$ cat config.mk
export PLATFORM = asap7
export DESIGN_NAME = stream_relay
export DESIGN_NICKNAME = d
export VERILOG_FILES = /design/src/rtl/stream_relay_pkg.sv /design/src/rtl/stream_relay_fifo.sv /design/src/rtl/stream_relay.sv
export SDC_FILE = /design/constraint.sdc
export NUM_CORES = 1
export LEC_CHECK = 0
export ABC_AREA = 0
export BUFFER_PORTS_ARGS = -buffer_cell BUFx2_ASAP7_75t_R
export CORE_ASPECT_RATIO = 0.9
export CORE_MARGIN = 1.5
export CORE_UTILIZATION = 35
export CORNER = WC
export DETAILED_ROUTE_END_ITERATION = 8
export GPL_TIMING_DRIVEN = 0
export PLACE_DENSITY = 0.5
export SETUP_SLACK_MARGIN = 5.0
export SLEW_MARGIN = 10
export SYNTH_ARGS = -nofsm -noshare
export SYNTH_HDL_FRONTEND = slang
export SYNTH_SLANG_ARGS = --single-unit
$ cat constraint.sdc
# times in ps, capacitances in fF
create_clock -name clk -period 480 [get_ports clk]
set_clock_uncertainty 5 [all_clocks]
set_input_delay 24 -clock clk [delete_from_list [all_inputs] [get_ports clk]]
set_output_delay 24 -clock clk [all_outputs]
set_load 2 [all_outputs]
$ cat src/rtl/stream_relay_pkg.sv
// rtl/stream_relay_pkg.sv - shared defaults, level width helper and mode enum for stream_relay
package stream_relay_pkg;

    localparam int DEF_DATA_W = 8;
    localparam int DEF_DEPTH  = 16;
    localparam int DEF_CNT_W  = 16;

    typedef enum logic {
        MODE_BUF    = 1'b0,
        MODE_BYPASS = 1'b1
    } mode_e;

    // Width needed to represent 0..depth inclusive.
    function automatic int level_w(input int depth);
        return $clog2(depth + 1);
    endfunction

endpackage

$ cat src/rtl/stream_relay_fifo.sv
// rtl/stream_relay_fifo.sv - circular storage behind the output register, wraps modulo N
module stream_relay_fifo #(
    parameter  int DATA_W = 8,
    parameter  int N      = 15,
    localparam int PTR_W  = (N > 1) ? $clog2(N) : 1,
    localparam int CW     = $clog2(N + 1)
) (
    input  logic              clk,
    input  logic              rst_n,
    input  logic              flush_i,
    input  logic              push_i,
    input  logic [DATA_W-1:0] wdata_i,
    input  logic              pop_i,
    output logic [DATA_W-1:0] rdata_o,
    output logic [CW-1:0]     count_o,
    output logic              full_o,
    output logic              empty_o
);

    logic [DATA_W-1:0] mem_q [N];
    logic [PTR_W-1:0]  wr_ptr_q, rd_ptr_q;
    logic [CW-1:0]     count_q;
    logic              do_push, do_pop;

    function automatic logic [PTR_W-1:0] next_ptr(input logic [PTR_W-1:0] p);
        return (p == PTR_W'(N - 1)) ? '0 : p + PTR_W'(1);
    endfunction

    assign full_o  = (count_q == CW'(N));
    assign empty_o = (count_q == '0);
    assign count_o = count_q;
    assign rdata_o = mem_q[rd_ptr_q];

    // A push into a full store is legal when a pop frees the head slot in the same cycle.
    assign do_push = push_i && (!full_o || pop_i);
    assign do_pop  = pop_i && !empty_o;

    always_ff @(posedge clk or negedge rst_n) begin
        if (!rst_n) begin
            wr_ptr_q <= '0;
            rd_ptr_q <= '0;
            count_q  <= '0;
        end else if (flush_i) begin
            wr_ptr_q <= '0;
            rd_ptr_q <= '0;
            count_q  <= '0;
        end else begin
            if (do_push) wr_ptr_q <= next_ptr(wr_ptr_q);
            if (do_pop)  rd_ptr_q <= next_ptr(rd_ptr_q);
            count_q <= count_q + CW'(do_push) - CW'(do_pop);
        end
    end

    always_ff @(posedge clk) begin
        if (do_push && !flush_i) mem_q[wr_ptr_q] <= wdata_i;
    end

endmodule

$ cat src/rtl/stream_relay.sv
// rtl/stream_relay.sv - valid-qualified stream relay with buffering, backpressure, drop counting and legacy bypass
module stream_relay
    import stream_relay_pkg::*;
#(
    parameter  int DATA_W = DEF_DATA_W,
    parameter  int DEPTH  = DEF_DEPTH,
    parameter  int CNT_W  = DEF_CNT_W,
    localparam int LVL_W  = level_w(DEPTH),
    localparam int FW     = $clog2(DEPTH)
) (
    input  logic              clk,
    input  logic              rst_n,
    input  logic [DATA_W-1:0] rxd,
    input  logic              rx_dv,
    input  logic              bypass,
    input  logic              tx_ready,
    input  logic              clr_ovf,
    output logic [DATA_W-1:0] txd,
    output logic              tx_en,
    output logic              ovf,
    output logic [CNT_W-1:0]  drop_cnt,
    output logic [LVL_W-1:0]  level
);

    logic [DATA_W-1:0] txd_q, txd_d;
    logic              tx_en_q, tx_en_d;
    logic              ovf_q, ovf_d;
    logic [CNT_W-1:0]  cnt_q, cnt_d;
    logic              byp_q;

    logic              fifo_push, fifo_pop, fifo_full, fifo_empty;
    logic [DATA_W-1:0] fifo_rdata;
    logic [FW-1:0]     fifo_count;
    logic              pop, drop, leaving;

    stream_relay_fifo #(
        .DATA_W (DATA_W),
        .N      (DEPTH - 1)
    ) u_fifo (
        .clk     (clk),
        .rst_n   (rst_n),
        .flush_i (bypass),
        .push_i  (fifo_push),
        .wdata_i (rxd),
        .pop_i   (fifo_pop),
        .rdata_o (fifo_rdata),
        .count_o (fifo_count),
        .full_o  (fifo_full),
        .empty_o (fifo_empty)
    );

    always_comb begin
        txd_d     = txd_q;
        tx_en_d   = tx_en_q;
        ovf_d     = ovf_q;
        cnt_d     = cnt_q;
        fifo_push = 1'b0;
        fifo_pop  = 1'b0;
        drop      = 1'b0;
        leaving   = byp_q && !bypass;
        pop       = tx_en_q && tx_ready;

        if (bypass) begin
            txd_d   = rxd;
            tx_en_d = rx_dv;
        end else if (leaving) begin
            tx_en_d = 1'b0;
        end else if (pop) begin
            if (!fifo_empty) begin
                txd_d     = fifo_rdata;
                fifo_pop  = 1'b1;
                fifo_push = rx_dv;
            end else if (rx_dv) begin
                txd_d = rxd;
            end else begin
                tx_en_d = 1'b0;
            end
        end else if (!tx_en_q) begin
            if (rx_dv) begin
                txd_d   = rxd;
                tx_en_d = 1'b1;
            end
        end else if (rx_dv) begin
            if (fifo_full) drop = 1'b1;
            else           fifo_push = 1'b1;
        end

        // A drop in the same cycle as clr_ovf restarts the count at one.
        if (drop) begin
            ovf_d = 1'b1;
            if (clr_ovf)          cnt_d = CNT_W'(1);
            else if (cnt_q != '1) cnt_d = cnt_q + CNT_W'(1);
        end else if (clr_ovf) begin
            ovf_d = 1'b0;
            cnt_d = '0;
        end
    end

    always_ff @(posedge clk or negedge rst_n) begin
        if (!rst_n) begin
            txd_q   <= '0;
            tx_en_q <= 1'b0;
            ovf_q   <= 1'b0;
            cnt_q   <= '0;
            byp_q   <= 1'b0;
        end else begin
            txd_q   <= txd_d;
            tx_en_q <= tx_en_d;
            ovf_q   <= ovf_d;
            cnt_q   <= cnt_d;
            byp_q   <= bypass;
        end
    end

    assign txd      = txd_q;
    assign tx_en    = tx_en_q;
    assign ovf      = ovf_q;
    assign drop_cnt = cnt_q;
    assign level    = byp_q ? '0 : LVL_W'(fifo_count) + LVL_W'(tx_en_q);

endmodule

## After elaboration in Yosys (flattened, before gate mapping)

Memory sizes are Yosys's and may differ from the RTL's.
Cells that the tools add are included.

- Muxes and demuxes: 46
- Magnitude comparators: 0
- Div/mod/pow operators: 0
- Add/sub/neg operators: 6
- Reduce and logical (&&, ||, !) cells: 17
- Shifts and indexed selects: 0
- Bitwise gates (word level): 0
- Equal/unequal tests: 8
- $mul: 0

Operator list:

| kind | count |
|---|---|
| two-way mux 16 bit | 4 |
| two-way mux 8 bit | 6 |
| two-way mux 1 bit | 28 |
| two-way mux 4 bit | 7 |
| adder 16 x 1 -> 16 bit, second input constant | 1 |
| != test 16 bit, second input constant | 1 |
| == test 4 bit, second input constant | 3 |
| adder 4 x 1 -> 4 bit, second input constant | 2 |
| != test 4 x 3 -> 1 bit, second input constant | 2 |
| nonzero test 2 bit | 4 |
| AND reduction 2 bit | 3 |
| adder 4 x 1 -> 5 bit | 1 |
| logical AND 1 bit | 5 |
| two-way mux 5 bit | 1 |
| adder 4 x 1 -> 4 bit | 1 |
| logical NOT 4 bit | 1 |
| subtractor 4 x 1 -> 4 bit | 1 |
| logical NOT 1 bit | 3 |
| != test 3 x 2 -> 1 bit, second input constant | 1 |
| != test 2 bit, second input constant | 1 |
| logical OR 1 bit | 1 |

- Bits in read-only memories: 0
- Memory bits (writable): 120
- Bits in latches: 0
- Output and inout bits: 31
- Word-level logic and storage cells: 86
- Memories kept: 1
- Flip-flop bits (word level): 39
- Input port bits: 14

Memories:

| memory | words | bits a word | rd ports | clocked after memory_dff | wr ports | RTL line | text |
|---|---|---|---|---|---|---|---|
| u_fifo.mem_q | 15 | 8 | 1 | 0 | 1 | stream_relay_fifo.sv:20 | `logic [DATA_W-1:0] mem_q [N];` |

## Logic depth before layout (Yosys ltp)

Gate-level depths: netlist of run 1.

- Word-level depth: 11
- Depth in mapped cells: 10
- Depth with buffers taken out: 9

## Cells and area by module

From an unflattened synthesis of run 1, not the netlist that was laid out.

- Cell total of the unflattened synthesis: 893
- Area total of the unflattened synthesis: 117.675 um^2

Modules (own cells, without submodules):

| module | instances | seq. area each (um^2) | area an instance (um^2) | cells each |
|---|---|---|---|---|
| stream_relay_fifo | 1 | 39.541 | 93.545 | 708 |
| stream_relay | 1 | 10.235 | 24.130 | 185 |

## Worst setup path before layout of run 1

OpenSTA, ideal clock, no wires.

- Kind: reg2reg
- Start point: register u_fifo.count_q[2] (netlist: u_fifo.count_o[2])
- End point: register u_fifo.count_q[2] (netlist: u_fifo.count_o[2])
- Path slack: -50.8 ps
- Arrival: 491.4 ps
- Library setup time: 34.4 ps
- Path buffers: 1
- Data required time: 440.6 ps
- Period minus slack after synthesis: 530.8 ps
- Stages on the path, launching flop included: 10
- Cell sequence: DFFASRHQNx1 -> AND4x2 -> AO21x1 -> OR3x1 -> BUFx2 -> OR2x2 -> FAx1 -> XOR2x2 -> XNOR2x2 -> AND2x2

- Word-level cells in the longest chain between the ends: 11
- Elaborated cells between the ends (all ways): 21
- Those cells by class: add/sub (2); eq/ne (1); mux (12); reduce/logical (6)

RTL lines:

| item | RTL line | text |
|---|---|---|
| from (decl) | stream_relay_fifo.sv:22 | `logic [CW-1:0] count_q;` |
| from (signal assigned) | stream_relay_fifo.sv:50 | `count_q <= count_q + CW'(do_push) - CW'(do_pop);` |
| == test 4 bit | stream_relay_fifo.sv:29 | `assign full_o = (count_q == CW'(N));` |
| two-way mux 1 bit | stream_relay.sv:84 | `if (fifo_full) drop = 1'b1;` |
| two-way mux 1 bit | stream_relay.sv:83 | `end else if (rx_dv) begin` |
| two-way mux 1 bit | stream_relay.sv:78 | `end else if (!tx_en_q) begin` |
| two-way mux 1 bit | stream_relay.sv:68 | `end else if (pop) begin` |
| two-way mux 1 bit | stream_relay.sv:66 | `end else if (leaving) begin` |
| two-way mux 1 bit | stream_relay.sv:63 | `if (bypass) begin` |
| logical AND 1 bit | stream_relay_fifo.sv:35 | `assign do_push = push_i && (!full_o \|\| pop_i);` |
| adder 4 x 1 -> 4 bit | stream_relay_fifo.sv:50 |  |
| subtractor 4 x 1 -> 4 bit * | stream_relay_fifo.sv:50 |  |
| two-way mux 4 bit * | stream_relay_fifo.sv:43 | `end else if (flush_i) begin` |

Mark *: on every way between the ends. The rest lies on a longest branch, timed or not.
A chain may end at the register's enable or synchronous reset.

## Final worst setup path of run 1

- Start point: register u_fifo.count_q[0] (netlist: u_fifo.count_o[0])
- End point: memory u_fifo.mem_q[13][6]

- Word-level cells in the longest chain between the ends: 11
- Elaborated cells between the ends (all ways): 19
- Those cells by class: eq/ne (1); mux (13); reduce/logical (5)

RTL lines:

| item | RTL line | text |
|---|---|---|
| == test 4 bit | stream_relay_fifo.sv:29 |  |
| two-way mux 1 bit | stream_relay.sv:84 |  |
| two-way mux 1 bit | stream_relay.sv:83 |  |
| two-way mux 1 bit | stream_relay.sv:78 |  |
| two-way mux 1 bit | stream_relay.sv:68 |  |
| two-way mux 1 bit | stream_relay.sv:66 |  |
| two-way mux 1 bit | stream_relay.sv:63 |  |
| logical AND 1 bit * | stream_relay_fifo.sv:35 |  |
| logical AND 1 bit * | stream_relay_fifo.sv:55 | `if (do_push && !flush_i) mem_q[wr_ptr_q] <= wdata_i;` |
| two-way mux 1 bit * | stream_relay_fifo.sv:55 |  |
| two-way mux 1 bit (not written as such) * | stream_relay_fifo.sv:55 |  |
| to (decl) | stream_relay_fifo.sv:20 |  |

Marked as above.

==> results of run 1 <==
==> metal layers <==
| layer | vias up | GRT usage | wire, µm |
|---|---|---|---|
| M1 | 3332 | - | - |
| M2 | 4922 | 0.217 | 1470 |
| M3 | 312 | 0.154 | 1420 |
| M4 | 37 | 0.0203 | 194 |
| M5 | 0 | 0.0138 | 43 |
| M6 | 0 | 0 | 0 |
| M7 | - | 0 | 0 |
==> critical path, cell delays in order (launching register included) <==
cell and delay, ps:
DFFASRHQNx1 93, BUFx6f 36, AND4x2 33, AO21x1 38, OR3x2 65, BUFx6f 36, OR4x1 77, BUFx6f 44
BUFx12f 30, NAND2x2 13, OA21x2 34
==> per-stage QoR <==
| stage | power (µW) | std cells |
|---|---|---|
| finish | 714 | 1231 |
| global route | 733 | 1231 |
| CTS | 716 | 1212 |
| detailed placement | 394 | 1105 |
| global placement | 394 | 1105 |
| floorplan | 377 | 934 |
==> how the worst max path moves through the flow <==
stage,start,cells after the start,slack [ps],to
2_1_floorplan,u_fifo.count_o[2],9,-47,u_fifo.count_o[2]
3_3_place_gp,byp_q,9,-93,u_fifo.mem_q[13][6]
3_5_place_dp,byp_q,9,-91,u_fifo.mem_q[13][5]
4_1_cts,u_fifo.count_o[0],10,-51,u_fifo.count_o[2]
5_1_grt,u_fifo.count_o[1],10,-59,u_fifo.mem_q[13][6]
6_report,u_fifo.count_o[0],10,-50,u_fifo.mem_q[13][6]
==> state kept, by name (all words and copies together) (netlist names) <==
| register | flops |
|---|---|
| ovf | 1 |
| u_fifo.rd_ptr_q | 4 |
| u_fifo.mem_q | 120 |
| byp_q | 1 |
| txd | 8 |
| drop_cnt | 16 |
| u_fifo.wr_ptr_q | 4 |
| tx_en | 1 |
| u_fifo.count_o | 4 |
==> power breakdown <==
group	total [µW]	switching, µW	internal (µW)	leakage, µW
Sequential	310	11.2	298	0.478
Combinational	83.2	35.6	46.0	1.55
Clock	320	127	193	0.125
Total	714	174	538	2.15
==> synth_stat cells (all sizes together) (11+ instances only) <==
cell type / n
OA21: 131
OR4: 14
OA211: 47
BUF: 80
DFFHQN: 120
DFFASRHQN: 39
NOR2: 11
OR3: 34
AO21: 29
OAI21: 23
AND2: 33
NAND2: 175
AND3: 11
INV: 81
==> kinds of logic (layout without fill, tap and decap cells) <==
kind of cell,after synthesis,in the layout
and+or+nand+nor,302,302
AOI/OAI and AO/OA,261,261
buffers and inverters,161,330
DFF,159,159
xor gates and xnor gates,11,11
adders and majority gates,1,1
other,1,39
==> timing repair <==
item,CTS,global route
gates cloned,9,0
setup buffers,33,19
endpoints found under the hold margin,121,5
hold buffers,39,2
setup endpoints to repair,152,152
pin swaps,19,17
==> final cells by class <==
cell class                 instances  area [µm²]
fill                            1720         185
multi-input combinational        575        60.2
sequential                       159        49.8
timing repair buffer             144        13.1
buffer                            74        9.91
clock buffer                      23        5.34
tap                              128        3.73
inverter                          81        3.63
tie                               39        1.71
clock inverter                     8       0.729
==> impl_metrics.toml, run 1 <==
[synthesis]
most_used_dff_post_synth = "DFFHQNx1"
synthesis.area_um2 = 118
post_synth_num_cell_types = 38
yosys_warnings = 1
synth-compound-area-share = 0.239
cells_after_synth = 896
synthSimpleGateAreaFrac = 0.232
synth_async_sr_flop_share = 0.245
syn_avg_cell_area_um2 = 0.131
synth-seq-area-share = 0.423
synth_comb_area_leader = "compound AO/OA/AOI/OAI gates"
synthAdderAreaFrac = 0.00173
synth.ff_latch_count = 159
netlist_top_cells_area = "DFFHQNx1 (30%), NAND2x1 (13%), DFFASRHQNx1 (13%), OA21x2 (11%), OA211x2 (4.7%)"
synth_xor_xnor_area_share = 0.0152
netlist.top_cell.by_area = "DFFHQNx1"
netlist.area_leader.share = 0.297

[worst_setup_path]
worstPathArrival_ps = 630
worstPathRequired_ps = 581
path_max_fanout = 6
worst_r2r_endpoint = "u_fifo.mem_q[13][6]"
rr_worst_depth = 10
rr_startpoint = "u_fifo.count_o[0]"
reg2reg_slack_ps = -50
critical_path_class = "flop to flop"
worstSetupEndpointType = "flop"
startpoint_type_of_the_worst_setup_path = "flop"

[timing]
worst_slack_ps = -49.7
tightest_slew_ps = 126
timing.final.crit_share = 1.10
tns_ps = -2686
grt_setup_unrepaired = "true"
fin_hold_ws_ps = 5.29
achievable-frequency_mhz = 1890
maxSlewHeadroom = 0.608
hold_viol = 0
maxSlewViolCount = 0
setup-violations-final = 118
timing.final.crit_period_ps = 530

[min_path]
min-delay-path-class = "input port to async pin"

[global_route]
first_pass_grt_wire_length_mm = 4.57
grt.overflow.total = 0
maximum_number_of_pins_on_one_net_before_global_route_repair = 40
global_route.usage.total = 0.0831
vias_in_the_first_global_route = 7625

[run_status]
outcome = "finished, violations left"
failed_checks = "negative setup slack"

[cts]
clock_sink_count = 159
clk_latency_ps = 128
root_buffer = "BUFx4"
htree_levels = 4
clk_transition_reported_paths_ps = 26
cts_tree = "done"
tritoncts.num_buffers = 17
clock_tree_buffer_depth = 2

[placed_design]
dp_worst_setup_slack_ps = -90.9
port_buffers = 43
gp_congestion = 0.571
dpl.hpwl_mm = 2.11
dpl_cell_area_um2 = 131

[drt]
drt-vias-per-instance = 6.99
drt-pass1-iter-count = 4
ant_nets = 0
drt_wl_total_mm = 3.13
drt-wirelength-per-cell_um = 2.54
dr.first_iter.drc_count = 161
via_count = 8603
drt_drc_violations_left = 0

[floorplan]
io_pins = 45
initial_core_util = 0.354
core_um2 = 333
die_x_um = 22.3
placement_rows = 64
dieHeight_um = 20.4
die_area_um2 = 456

[power]
static-leakage-power_uw = 2.15
pwr_density_cell_mw_per_mm2 = 4820
vdd.ir_drop.worst_mv = 1.74

[job]
cap_violations = 0

[final_layout]
share_of_final_layout_standard_cells_stronger_than_drive_strength_1 = 0.489
final_util = 0.445
insertedDiodeCount = 0
fin_nets = 1106
most_common_cell_after_layout_fill_and_taps_aside = "NAND2x1"
layout.cells.most_common_list = "NAND2x1 (135), BUFx2 (132), OA21x2 (131)"
syn_to_final_growth_pct = 25.8
final_design_area_no_fill_um2 = 148
Power figures use the tool's default switching activity.
==> run 2, diff against run 1 <==
CORE_ASPECT_RATIO = 0.7   (was 0.9)
==> impl_metrics.toml, run 2 (same netlist as run 1, synthesis figures left out) <==
[worst_setup_path]
worstPathArrival_ps = 606
worstSetupEndpointType = "flop"
rr_worst_depth = 10
startpoint_type_of_the_worst_setup_path = "flop"
critical_path_class = "flop to flop"
path_max_fanout = 4
worstPathRequired_ps = 555

[global_route]
maximum_number_of_pins_on_one_net_before_global_route_repair = 17
global_route.usage.total = 0.0836
vias_in_the_first_global_route = 7591
m4_usage = 0.0247
grt.m2_usage = 0.234
first_pass_grt_wire_length_mm = 4.61
grt.overflow.total = 0
gr-usage-m3 = 0.137
gr-max-usage-layer = "M2"

[drt]
m2Wirelength_mm = 1.56
drt-wirelength-per-cell_um = 2.62
routed-wl-m4_um = 272
wl_m3_mm = 1.34
drt_wl_total_mm = 3.23
drt_drc_violations_left = 0
drt-vias-per-instance = 7.28
via_count = 8967
dr.first_iter.drc_count = 124
ant_nets = 0
drt-pass1-iter-count = 4

[floorplan]
placement_rows = 56
die_x_um = 24.9
initial_core_util = 0.356
dieHeight_um = 18.3
io_pins = 45
die_area_um2 = 457
core_um2 = 331

[timing]
grt_setup_unrepaired = "true"
timing.final.crit_share = 1.11
timing.final.crit_period_ps = 532
tightest_slew_ps = 130
maxSlewViolCount = 0
setup-violations-final = 128
achievable-frequency_mhz = 1880
worst_slack_ps = -51.8
tns_ps = -3728
maxSlewHeadroom = 0.593
hold_viol = 0

[final_layout]
layout.cells.most_common_list = "BUFx2 (132), OA21x2 (131), DFFHQNx1 (120)"
final_util = 0.460
insertedDiodeCount = 0
share_of_final_layout_standard_cells_stronger_than_drive_strength_1 = 0.510
most_common_cell_after_layout_fill_and_taps_aside = "BUFx2"
fin_nets = 1121
top_register = "u_fifo.mem_q"
fillerInstances = 1721
syn_to_final_growth_pct = 29.0
largest_reg_flops = 120

[cts]
cts_tree = "done"
htree_levels = 4
clk_latency_ps = 116
tritoncts.num_buffers = 17
clk_transition_reported_paths_ps = 20
clock_sink_count = 159
root_buffer = "BUFx8"
clock_tree_buffer_depth = 2

[power]
static-leakage-power_uw = 2.24
pwr_density_cell_mw_per_mm2 = 4910
vdd.ir_drop.worst_mv = 3.42

[placed_design]
dpl.hpwl_mm = 2.20
gp_congestion = 0.578
port_buffers = 43

[min_path]
min-delay-path-class = "input port to flop"
holdPathStages = 5

[run_status]
outcome = "finished, violations left"
failed_checks = "negative setup slack"

[job]
cap_violations = 0
==> run 2: changes by cell type in the layout (fill, tap and decap cells not counted), moves of 2 or more <==
| cell | previous run | this run |
|---|---|---|
| BUFx16f | 0 | 16 |
| NAND2x1 | 135 | 119 |
| NAND2x2 | 40 | 56 |
| BUFx10 | 16 | 1 |
| BUFx6f | 48 | 53 |
| BUFx24 | 4 | 0 |
| CKINVDCx5p33 | 0 | 3 |
| INVx3 | 4 | 7 |
| BUFx3 | 17 | 19 |
| BUFx4 | 2 | 4 |
| INVx5 | 5 | 3 |
| INVx6 | 0 | 2 |
==> run 2: worst max-delay path: stages, from the launching register on <==
cell         delay (ps)
DFFASRHQNx1          92
BUFx6f               36
AND4x2               33
AO21x1               37
OR3x2                65
BUFx6f               35
OR2x2                37
FAx1                 33
XOR2x2               50
XNOR2x2              42
AND2x2               27
==> run 2: final timing paths <==
| path | end | startpoint | slack, ps |
|---|---|---|---|
| setup / recovery | u_fifo.count_o[2] | u_fifo.count_o[0] | -52 |
| hold / removal | drop_cnt[5] | clr_ovf | 4 |
| setup reg to reg | u_fifo.count_o[2] | u_fifo.count_o[0] | -52 |
| hold reg to reg | txd[7] | txd[7] | 79 |
| max in group asynchronous | txd[5] | rst_n | 302 |
| min in group asynchronous | ovf | rst_n | 18 |
==> run 2: area by class of cell <==
type	count	area, µm²	share of cell area
well taps	112	3.27	0.0215
clock buffers	18	5.41	0.0356
flip-flops and latches	159	49.8	0.328
repair buffers	159	15.2	0.100
plain buffers	74	9.99	0.0657
inverters	81	3.63	0.0239
multi-input cells	575	61.1	0.402
tie cells	39	1.71	0.0112
clock inverters	14	1.94	0.0128
==> run 2: through the flow <==
step	hold WS, ps	instances	total power, µW	setup WS, ps	cell area, µm²
floorplan	-9.25	934	377	-47.1	124
global placement	39.6	1089	393	-88.6	130
detailed placement	28.1	1091	394	-90.8	131
CTS	1.33	1188	746	-49.6	145
global route	4.95	1231	766	-60.5	152
finish	4.42	1231	745	-51.8	152
==> run 2: timing repair <==
action / 4_1_cts / 5_1_grt
endpoints found under the hold margin: 86 / 0
endpoints found under the setup margin: 150 / 152
gates resized for setup: 41 / 75
setup buffers: 36 / 37
cloned: 3 / 7
hold buffers: 32 / 0
pin swaps: 16 / 14
==> run 2: power breakdown <==
group          internal, µW  leakage (µW)  switching, µW
sequential              299         0.478           12.3
clock                   202         0.140            146
combinational          47.6          1.62           35.2
total                   549          2.24            194
==> run 2: layer usage <==
metal  part of all wire  vias up
M6                    0        0
M2                 0.48     5099
M3                 0.41      438
M7                    0        -
M5                0.017        0
M4                0.084       66
M1                    -     3364
==> run 3, diff against run 2 <==
CORE_UTILIZATION = 31   (was 35)
PLACE_DENSITY = 0.46   (was 0.5)
==> impl_metrics.toml, run 3 (same netlist as run 1, synthesis figures left out) <==
[min_path]
whs_endpoint = "drop_cnt[5]"
min-delay-path-class = "input port to flop"
holdPathStages = 5
hold_path_startpoint = "clr_ovf"

[worst_setup_path]
worstPathRequired_ps = 567
critical_path.top_delay_family = "simple AND/OR/NAND/NOR gates"
reg2reg_slack_ps = -51
critical_path_class = "flop to flop"
rr_startpoint = "u_fifo.count_o[0]"
rr_worst_depth = 10
slowest_stage = "DFFASRHQNx1"
timing.critical_path.mode_cell = "BUFx6f"
crit_path_cell_trace = "BUFx6f, AND4x2, AO21x1, OR3x2, BUFx6f, OR4x1, BUFx6f, BUFx12f, NAND2x2, OA21x2"
worstPathArrival_ps = 618
worst-path-buf-inv = 4
worstSetupEndpointType = "flop"
slowest_delay_ps = 91
critical_path_cell_count = 10
path_max_fanout = 6
worst_r2r_endpoint = "u_fifo.mem_q[13][5]"
startpoint_type_of_the_worst_setup_path = "flop"

[drt]
via_count = 8964
dr.first_iter.drc_count = 166
routed-wl-m4_um = 241
drt-pass1-iter-count = 4
topRoutingLayerUsed = "M6"
drt_wl_total_mm = 3.42
ant_nets = 0
drt_drc_violations_left = 0
drt-wirelength-per-cell_um = 2.77
drt-vias-per-instance = 7.26
m2Wirelength_mm = 1.76
wl_m3_mm = 1.36

[power]
power_frac_seq = 0.392
static-leakage-power_uw = 2.37
pwr_density_cell_mw_per_mm2 = 5110
clkPwrFrac = 0.502
total_switching_power_uw = 190
internal_power_uw = 607
combPwrFrac = 0.107
swShare = 0.238
vdd.ir_drop.worst_mv = 2.24

[cts]
clk_latency_ps = 116
cts_tree = "done"
root_buffer = "BUFx8"
htree_levels = 4
clock_tree_buffer_depth = 2
clock_sink_count = 159
clk_transition_reported_paths_ps = 20
tritoncts.num_buffers = 17

[floorplan]
die_x_um = 26.3
core_um2 = 371
placement_rows = 59
initial_core_util = 0.318
die_area_um2 = 508
dieHeight_um = 19.3
io_pins = 45

[timing]
maxSlewViolCount = 0
timing.final.crit_period_ps = 531
grt_setup_unrepaired = "true"
tightest_slew_ps = 140
achievable-frequency_mhz = 1880
maxSlewHeadroom = 0.564
worst_slack_ps = -51.4
setup-violations-final = 137
timing.final.crit_share = 1.11
tns_ps = -4314
hold_viol = 0

[global_route]
vias_in_the_first_global_route = 7694
first_pass_grt_wire_length_mm = 4.90
maximum_number_of_pins_on_one_net_before_global_route_repair = 17
global_route.usage.total = 0.0816
grt.overflow.total = 0

[final_layout]
top_register = "u_fifo.mem_q"
largest_reg_flops = 120
fin_nets = 1118
share_of_final_layout_standard_cells_stronger_than_drive_strength_1 = 0.532
syn_to_final_growth_pct = 32.8
most_common_cell_after_layout_fill_and_taps_aside = "OA21x2"
final_design_area_no_fill_um2 = 156
layout.cells.most_common_list = "OA21x2 (131), DFFHQNx1 (120), BUFx2 (113)"
insertedDiodeCount = 0

[placed_design]
gp_congestion = 0.588
dpl_cell_area_um2 = 131
dpl.hpwl_mm = 2.31
port_buffers = 43

[run_status]
failed_checks = "negative setup slack"
outcome = "finished, violations left"

[job]
cap_violations = 0
-- run 3: changes by cell type in the layout (fill, tap and decap cells not counted), sizes merged --
cell / change
INV: -5
BUF: +4
CKINVDC: -2
-- run 3: how the worst max path moves through the flow --
stage	from	endpoint	slack, ps
after detailed placement	u_fifo.rd_ptr_q[0]	txd[7]	-95
after CTS	drop_cnt[0]	drop_cnt[9]	-52
after global placement	u_fifo.rd_ptr_q[0]	txd[7]	-94
final	u_fifo.count_o[0]	u_fifo.mem_q[13][5]	-51
after floorplan	u_fifo.count_o[2]	u_fifo.count_o[2]	-47
after global routing	u_fifo.count_o[1]	u_fifo.count_o[2]	-59
-- run 3: per-layer routing --
| layer | GRT usage | vias to the layer above |
|---|---|---|
| M6 | 0 | 0 |
| M3 | 0.131 | 388 |
| M5 | 0.0147 | 2 |
| M4 | 0.0235 | 47 |
| M2 | 0.231 | 5168 |
| M1 | - | 3359 |
| M7 | 0 | - |
-- run 3: power groups by stage --
| stage | combinational [µW] | clock, µW | sequential, µW |
|---|---|---|---|
| 6_report | 85.4 | 401 | 313 |
| 5_1_grt | 89.6 | 417 | 314 |
| 4_1_cts | 83.4 | 406 | 312 |
| 3_5_place_dp | 75.5 | 0 | 319 |
| 3_3_place_gp | 74.1 | 0 | 319 |
| 2_1_floorplan | 59.5 | 0 | 317 |
-- run 3: layout make-up --
class	instances	area, µm²
fillers	1865	214
flip-flops and latches	159	49.8
tie cells	39	1.71
repair buffers	157	17.0
plain buffers	73	10.1
inverters	81	3.62
clock inverters	7	0.875
well taps	118	3.44
clock buffers	25	7.25
multi-input cells	575	62.7
-- run 3: metrics by stage --
| step | power, µW | instances | utilization | setup slack [ps] | hold slack, ps |
|---|---|---|---|---|---|
| after floorplan | 377 | 934 | - | -47.1 | -9.25 |
| after global placement | 393 | 1095 | 0.352 | -94.5 | 39.7 |
| after detailed placement | 394 | 1098 | 0.353 | -95.5 | 17.2 |
| after CTS | 802 | 1228 | 0.413 | -52.2 | 1.07 |
| after global routing | 820 | 1234 | 0.422 | -59.2 | 4.24 |
| final | 800 | 1234 | 0.422 | -51.4 | 8.06 |
-- run 3: worst reg2reg max path: stages (launching register included) --
cell and delay [ps]:
DFFASRHQNx1 91, BUFx6f 36, AND4x2 34, AO21x1 37
OR3x2 68, BUFx6f 37, OR4x1 74, BUFx6f 44
BUFx12f 34, NAND2x2 15, OA21x2 34
-- run 3: repair_timing --
item,CTS,global route
setup endpoints to repair,153,155
resized for setup,104,61
endpoints found under the hold margin,85,0
setup buffers,56,10
pin swaps,29,19
cloned,16,0
hold buffers,32,0
